--- config.mk ---
export PLATFORM = ihp-sg13g2
export DESIGN_NAME = uart_tx
export DESIGN_NICKNAME = d
export VERILOG_FILES = /design/src/rtl/uart_tx.sv
export SDC_FILE = /design/constraint.sdc
export NUM_CORES = 1
export LEC_CHECK = 0
export ABC_AREA = 1
export BUFFER_PORTS_ARGS = -buffer_cell sg13g2_buf_2
export CAP_MARGIN = 20
export CELL_PAD_IN_SITES_DETAIL_PLACEMENT = 0
export CELL_PAD_IN_SITES_GLOBAL_PLACEMENT = 1
export CORE_UTILIZATION = 44
export DETAILED_ROUTE_END_ITERATION = 8
export PLACE_DENSITY = 0.84
export SETUP_SLACK_MARGIN = 0.15
export SLEW_MARGIN = 5
export SYNTH_ARGS = -nofsm -noshare
export SYNTH_HDL_FRONTEND = slang
export SYNTH_SLANG_ARGS = --single-unit
--- constraint.sdc ---
create_clock -name clk -period 1.15 [get_ports clk]
set_clock_uncertainty 0.15 [all_clocks]
set_input_delay 0.115 -clock clk [delete_from_list [all_inputs] [get_ports clk]]
set_output_delay 0.115 -clock clk [all_outputs]
set_load 0.05 [all_outputs]
--- src/rtl/uart_tx.sv ---
// -----------------------------------------------------------------------------
// uart_tx
//
// Serial UART transmitter. One clk cycle is one bit time (clk is the baud
// clock). A byte accepted in IDLE is framed as: start bit (0), DATA_WIDTH data
// bits LSB first, optional parity bit, stop bit (1). Only one frame is in
// flight at a time; requests that arrive while a frame is on the line are
// dropped.
//
// Ports
//   clk         in   1           baud-rate clock, rising edge
//   rst         in   1           synchronous reset, active high
//   P_DATA      in   DATA_WIDTH  byte to send, sampled on acceptance only
//   Data_Valid  in   1           send request (pulsed or held)
//   PAR_EN      in   1           1 = append a parity bit
//   PAR_TYP     in   1           0 = even parity, 1 = odd parity
//   TX_OUT      out  1           serial line, registered, idles high
//   Busy        out  1           registered, high while a frame is on the line
//
// state   | meaning
// --------+-------------------------------------------------------------
// IDLE    | line high, waiting for Data_Valid; accepts and latches a byte
// START   | start bit (0) for one bit time
// DATA    | data_q[bit_cnt], bit_cnt = 0 .. DATA_WIDTH-1
// PARITY  | latched parity bit for one bit time (only if latched PAR_EN)
// STOP    | stop bit (1) for one bit time; requests here are ignored
//
// TX_OUT and Busy are registered copies of the value decoded from the current
// state, so the line lags the state register by one cycle. That lag is what
// places the start bit one edge after acceptance and guarantees one idle-high
// bit between back-to-back frames.
// -----------------------------------------------------------------------------
module uart_tx #(
  parameter int DATA_WIDTH = 8
) (
  input  logic                  clk,
  input  logic                  rst,
  input  logic [DATA_WIDTH-1:0] P_DATA,
  input  logic                  Data_Valid,
  input  logic                  PAR_EN,
  input  logic                  PAR_TYP,
  output logic                  TX_OUT,
  output logic                  Busy
);

  localparam int CNT_W = (DATA_WIDTH > 1) ? $clog2(DATA_WIDTH) : 1;
  localparam logic [CNT_W-1:0] LAST_BIT = CNT_W'(DATA_WIDTH - 1);

  typedef enum logic [2:0] {
    S_IDLE   = 3'd0,
    S_START  = 3'd1,
    S_DATA   = 3'd2,
    S_PARITY = 3'd3,
    S_STOP   = 3'd4
  } state_t;

  state_t                state;
  state_t                state_nxt;
  logic [CNT_W-1:0]      bit_cnt;
  logic [DATA_WIDTH-1:0] data_q;
  logic                  par_bit_q;
  logic                  par_en_q;
  logic                  tx_nxt;
  logic                  busy_nxt;
  logic                  accept;

  assign accept = (state == S_IDLE) && Data_Valid;

  // ---------------------------------------------------------------------------
  // State register, frame registers and output flops
  // ---------------------------------------------------------------------------
  always_ff @(posedge clk) begin
    if (rst) begin
      state     <= S_IDLE;
      bit_cnt   <= '0;
      data_q    <= '0;
      par_bit_q <= 1'b0;
      par_en_q  <= 1'b0;
      TX_OUT    <= 1'b1;
      Busy      <= 1'b0;
    end else begin
      state  <= state_nxt;
      TX_OUT <= tx_nxt;
      Busy   <= busy_nxt;

      // Frame settings are frozen at acceptance; later input changes are
      // invisible to the frame in flight.
      if (accept) begin
        data_q    <= P_DATA;
        par_en_q  <= PAR_EN;
        par_bit_q <= (^P_DATA) ^ PAR_TYP;
      end

      // Held at zero outside DATA, so it is already cleared on entry.
      if (state == S_DATA) begin
        bit_cnt <= bit_cnt + 1'b1;
      end else begin
        bit_cnt <= '0;
      end
    end
  end

  // ---------------------------------------------------------------------------
  // Next-state logic
  // ---------------------------------------------------------------------------
  always_comb begin
    state_nxt = state;
    case (state)
      S_IDLE: begin
        if (Data_Valid) begin
          state_nxt = S_START;
        end
      end
      S_START: begin
        state_nxt = S_DATA;
      end
      S_DATA: begin
        if (bit_cnt == LAST_BIT) begin
          state_nxt = par_en_q ? S_PARITY : S_STOP;
        end
      end
      S_PARITY: begin
        state_nxt = S_STOP;
      end
      S_STOP: begin
        state_nxt = S_IDLE;
      end
      default: begin
        state_nxt = S_IDLE;
      end
    endcase
  end

  // ---------------------------------------------------------------------------
  // Output decode (registered into TX_OUT / Busy above)
  // ---------------------------------------------------------------------------
  always_comb begin
    tx_nxt   = 1'b1;
    busy_nxt = 1'b1;
    case (state)
      S_IDLE: begin
        tx_nxt   = 1'b1;
        busy_nxt = 1'b0;
      end
      S_START: begin
        tx_nxt = 1'b0;
      end
      S_DATA: begin
        tx_nxt = data_q[bit_cnt];
      end
      S_PARITY: begin
        tx_nxt = par_bit_q;
      end
      S_STOP: begin
        tx_nxt = 1'b1;
      end
      default: begin
        tx_nxt   = 1'b1;
        busy_nxt = 1'b0;
      end
    endcase
  end

endmodule

==> results.md <==
- Status: completed
- Post-Syn Area: 1784 um^2
- Element type at the critical path end: flop
- Area after DPL: 2025 um^2
- Setup CP Type: reg2reg
- Hold Path End: state[1]
- Worst r2r dst: state[1]
- Syn-to-layout area delta: 42.42%
- CP Launch Type: flop
- Fin. max-slew vios: 0
- First drt pass iteration count: 4
- Largest net degree at the start of global routing: 9
- Int Pwr: 1.566 mW
- Unique cell type count in the Yosys netlist: 20
- Worst r2r path cells: 8
- P_sw: 0.6790 mW
- Post-layout instance area: 2540 um^2
- Row Count: 16
- First-pass GRT wire length: 5155 um
- Initial antenna violation count: 0
- Final setup fails: 0
- Max clock buf depth: 2
- Layout Utilization: 0.6629
- Height of the chip: 98.67 um
- Clock root buffer: buf_2
- Metal2 usage: 0.1396
- CTS sink cnt: 18
- Core area: 3832 um^2
- Setup crit start: state[0]
- Wirelength per Cell: 17.73 um
- Final WL: 3529 um
- Worst Hold Class: in2reg
- Chip width: 98.67 um
- Ports: 15
- Transition time of the tightest slew-check pin: 153.3 ps
- Worst-path clk slew: 60 ps
- Leak: 95.65 nW
- Switching part of the total: 0.3025
- Worst EP required: 1080 ps
- Synthesized instance count: 124
- FF-to-FF Start: state[0]
- Initial Util: 0.4654
- Slew margin rel.: 0.9389
- Worst hold start: rst
- Fin cells: 199
- Max IR drop VDD: 6655 uV
- Final hold slack: 51.68 ps
- Ant diodes: 0
- # Taps: 0
- Max-fanout violation count: 0
- Hold path cells: 4
- GP Congestion: 0.5112
- Max Clk Rate: 0.9629 GHz
- Fin. Hold Viols: 0
- CP Max Fanout: 3
- Share of cells above drive strength 1: 0.2563
- Seq/Total Area, Yosys: 0.4944
- Vias in the first global route: 886
- Maxcap violations: 0
- Cells after DPL: 157
- Remaining global-route overflow: 0
- Skew-Pair Late Insertion Delay: 190 ps
- Die area: 9735 um^2
- CTS buffer count: 5
- Metal3 Track Usage GR: 0.07316
- Via count: 953
- Worst Path Arrival: 970 ps
- Top Usage Layer GRT: Metal2
- Clock share of power: 0.101
- Port Buf Inserts: 14
- TritonCTS clock tree: built
- Metal4 Use GR: 0
- Reg power frac: 0.513
- H-tree depth: 2
- P per Cell Area: 883.7 nW/um^2
- HPWL Detailed: 2277 um
- Gr usage total: 0.05108
- Avg Cell Area, Syn: 14.38 um^2
- Yosys warning count: 1
- Unrepaired setup endpoints after global routing: true
- Period Utilization, post-route: 0.9031
- DR iter-0 viols: 53
- Post-synthesis register bit count: 18
- Combinational share of power: 0.387
- Setup TNS: 0 ps
- R2R Setup Slk: 110 ps
- Residual DRC: 0
- Tmin final: 1039 ps
- Vias per cell: 4.789
- Final nets: 212
- Detail Route Antenna Nets: 0
-- power by group through the flow --
stage / Combinational (mW) / Clock [mW] / Sequential [mW]
finish: 0.868 / 0.226 / 1.15
global route: 0.948 / 0.262 / 1.16
CTS: 0.649 / 0.236 / 1.15
detailed placement: 0.549 / 0 / 1.16
global placement: 0.538 / 0 / 1.15
floorplan: 0.401 / 0 / 1.18
-- worst max-delay path, stage by stage (launching register included) --
cell      delay (ps)
dfrbpq_2         210
nor2_2            40
buf_1             70
buf_2             80
nor3_2           120
o21ai_1           90
o21ai_1           60
o21ai_1           70
inv_1             40
-- metrics by stage --
stage	power [mW]	worst slack, ps
finish	2.245	111.5
global placement	1.692	130.3
floorplan	1.585	218.7
global route	2.369	57.12
detailed placement	1.707	75.97
CTS	2.034	142.0
-- cells in the mapped netlist --
cell       n  area [um^2]
inv_1     22        119.8
dfrbpq_1  18        881.8
a21oi_1   17        154.2
o21ai_1   15        136.1
nand2_1   14        101.6
nand3_1    7        63.50
nand2_2    4        43.55
nor2_1     4        29.03
nor3_1     4        36.29
nor2_2     3        32.66
nor2b_1    3        27.22
xnor2_1    3        43.55
inv_2      2        14.52
nand2b_1   2        18.14
buf_4      1        14.52
buf_8      1        23.59
inv_4      1        10.89
nor4_1     1        10.89
tiehi      1        7.258
xor2_1     1        14.52
-- final cells by class --
class                      count  area (um^2)
clock inverter                 2        10.89
inverter                      25        148.8
multi-input combinational     78        772.9
tie                           18        130.6
timing repair buffer          53        540.7
fill                         206         1292
sequential                    18        890.9
clock buffer                   5        45.36
-- worst max path at each step --
| stage | cells past startpoint | slack (ps) | end |
|---|---|---|---|
| 3_5_place_dp | 6 | 80 | data_q[2] |
| 4_1_cts | 6 | 140 | data_q[2] |
| 2_1_floorplan | 6 | 220 | data_q[2] |
| 5_1_grt | 8 | 60 | state[1] |
| 3_3_place_gp | 8 | 130 | state[1] |
| 6_report | 8 | 110 | state[1] |
-- flip-flops by register name (all words and copies together), names as in the netlist --
register,flops
par_bit_q,1
state,3
par_en_q,1
data_q,8
bit_cnt,3
TX_OUT,1
Busy,1
-- kinds of logic (layout without fill, tap and decap cells) --
family,after synthesis,in the layout,share of synthesized area
AO/OA/AOI/OAI,32,32,0.1628
XOR/XNOR,4,4,0.03255
buffers and inverters,27,85,0.1027
flip-flops,18,18,0.4944
other,1,18,0.004069
AND/OR/NAND/NOR,42,42,0.2035
-- placed cells by master (no fill, tap or decap), types with 2 or more instances in the layout --
cell type / n
dlygate4sd3_1: 12
inv_2: 4
nor3_2: 2
tiehi: 18
dfrbpq_2: 5
dfrbpq_1: 13
nor3_1: 2
xnor2_1: 3
a21oi_2: 4
nand3_1: 7
nand2_2: 5
inv_1: 22
buf_2: 22
nor2b_2: 2
nand2_1: 13
nand2b_1: 2
nor2_2: 4
o21ai_1: 15
a21oi_1: 13
buf_1: 23
nor2_1: 3
-- metal layers --
metal   up-vias  wire length (um)
Metal5        -                 0
Metal1      541                 -
Metal2      394              2108
Metal4        0                83
Metal3       18              1337
-- repair_timing --
action | 4_1_cts | 5_1_grt
pin swaps | 2 | 6
hold buffers | 11 | 1
setup buffers | 8 | 15
endpoints found under the setup margin | 13 | 14
endpoints found under the hold margin | 12 | 1
resized for setup | 8 | 15
Note: power is estimated with default switching activity, not from simulation.
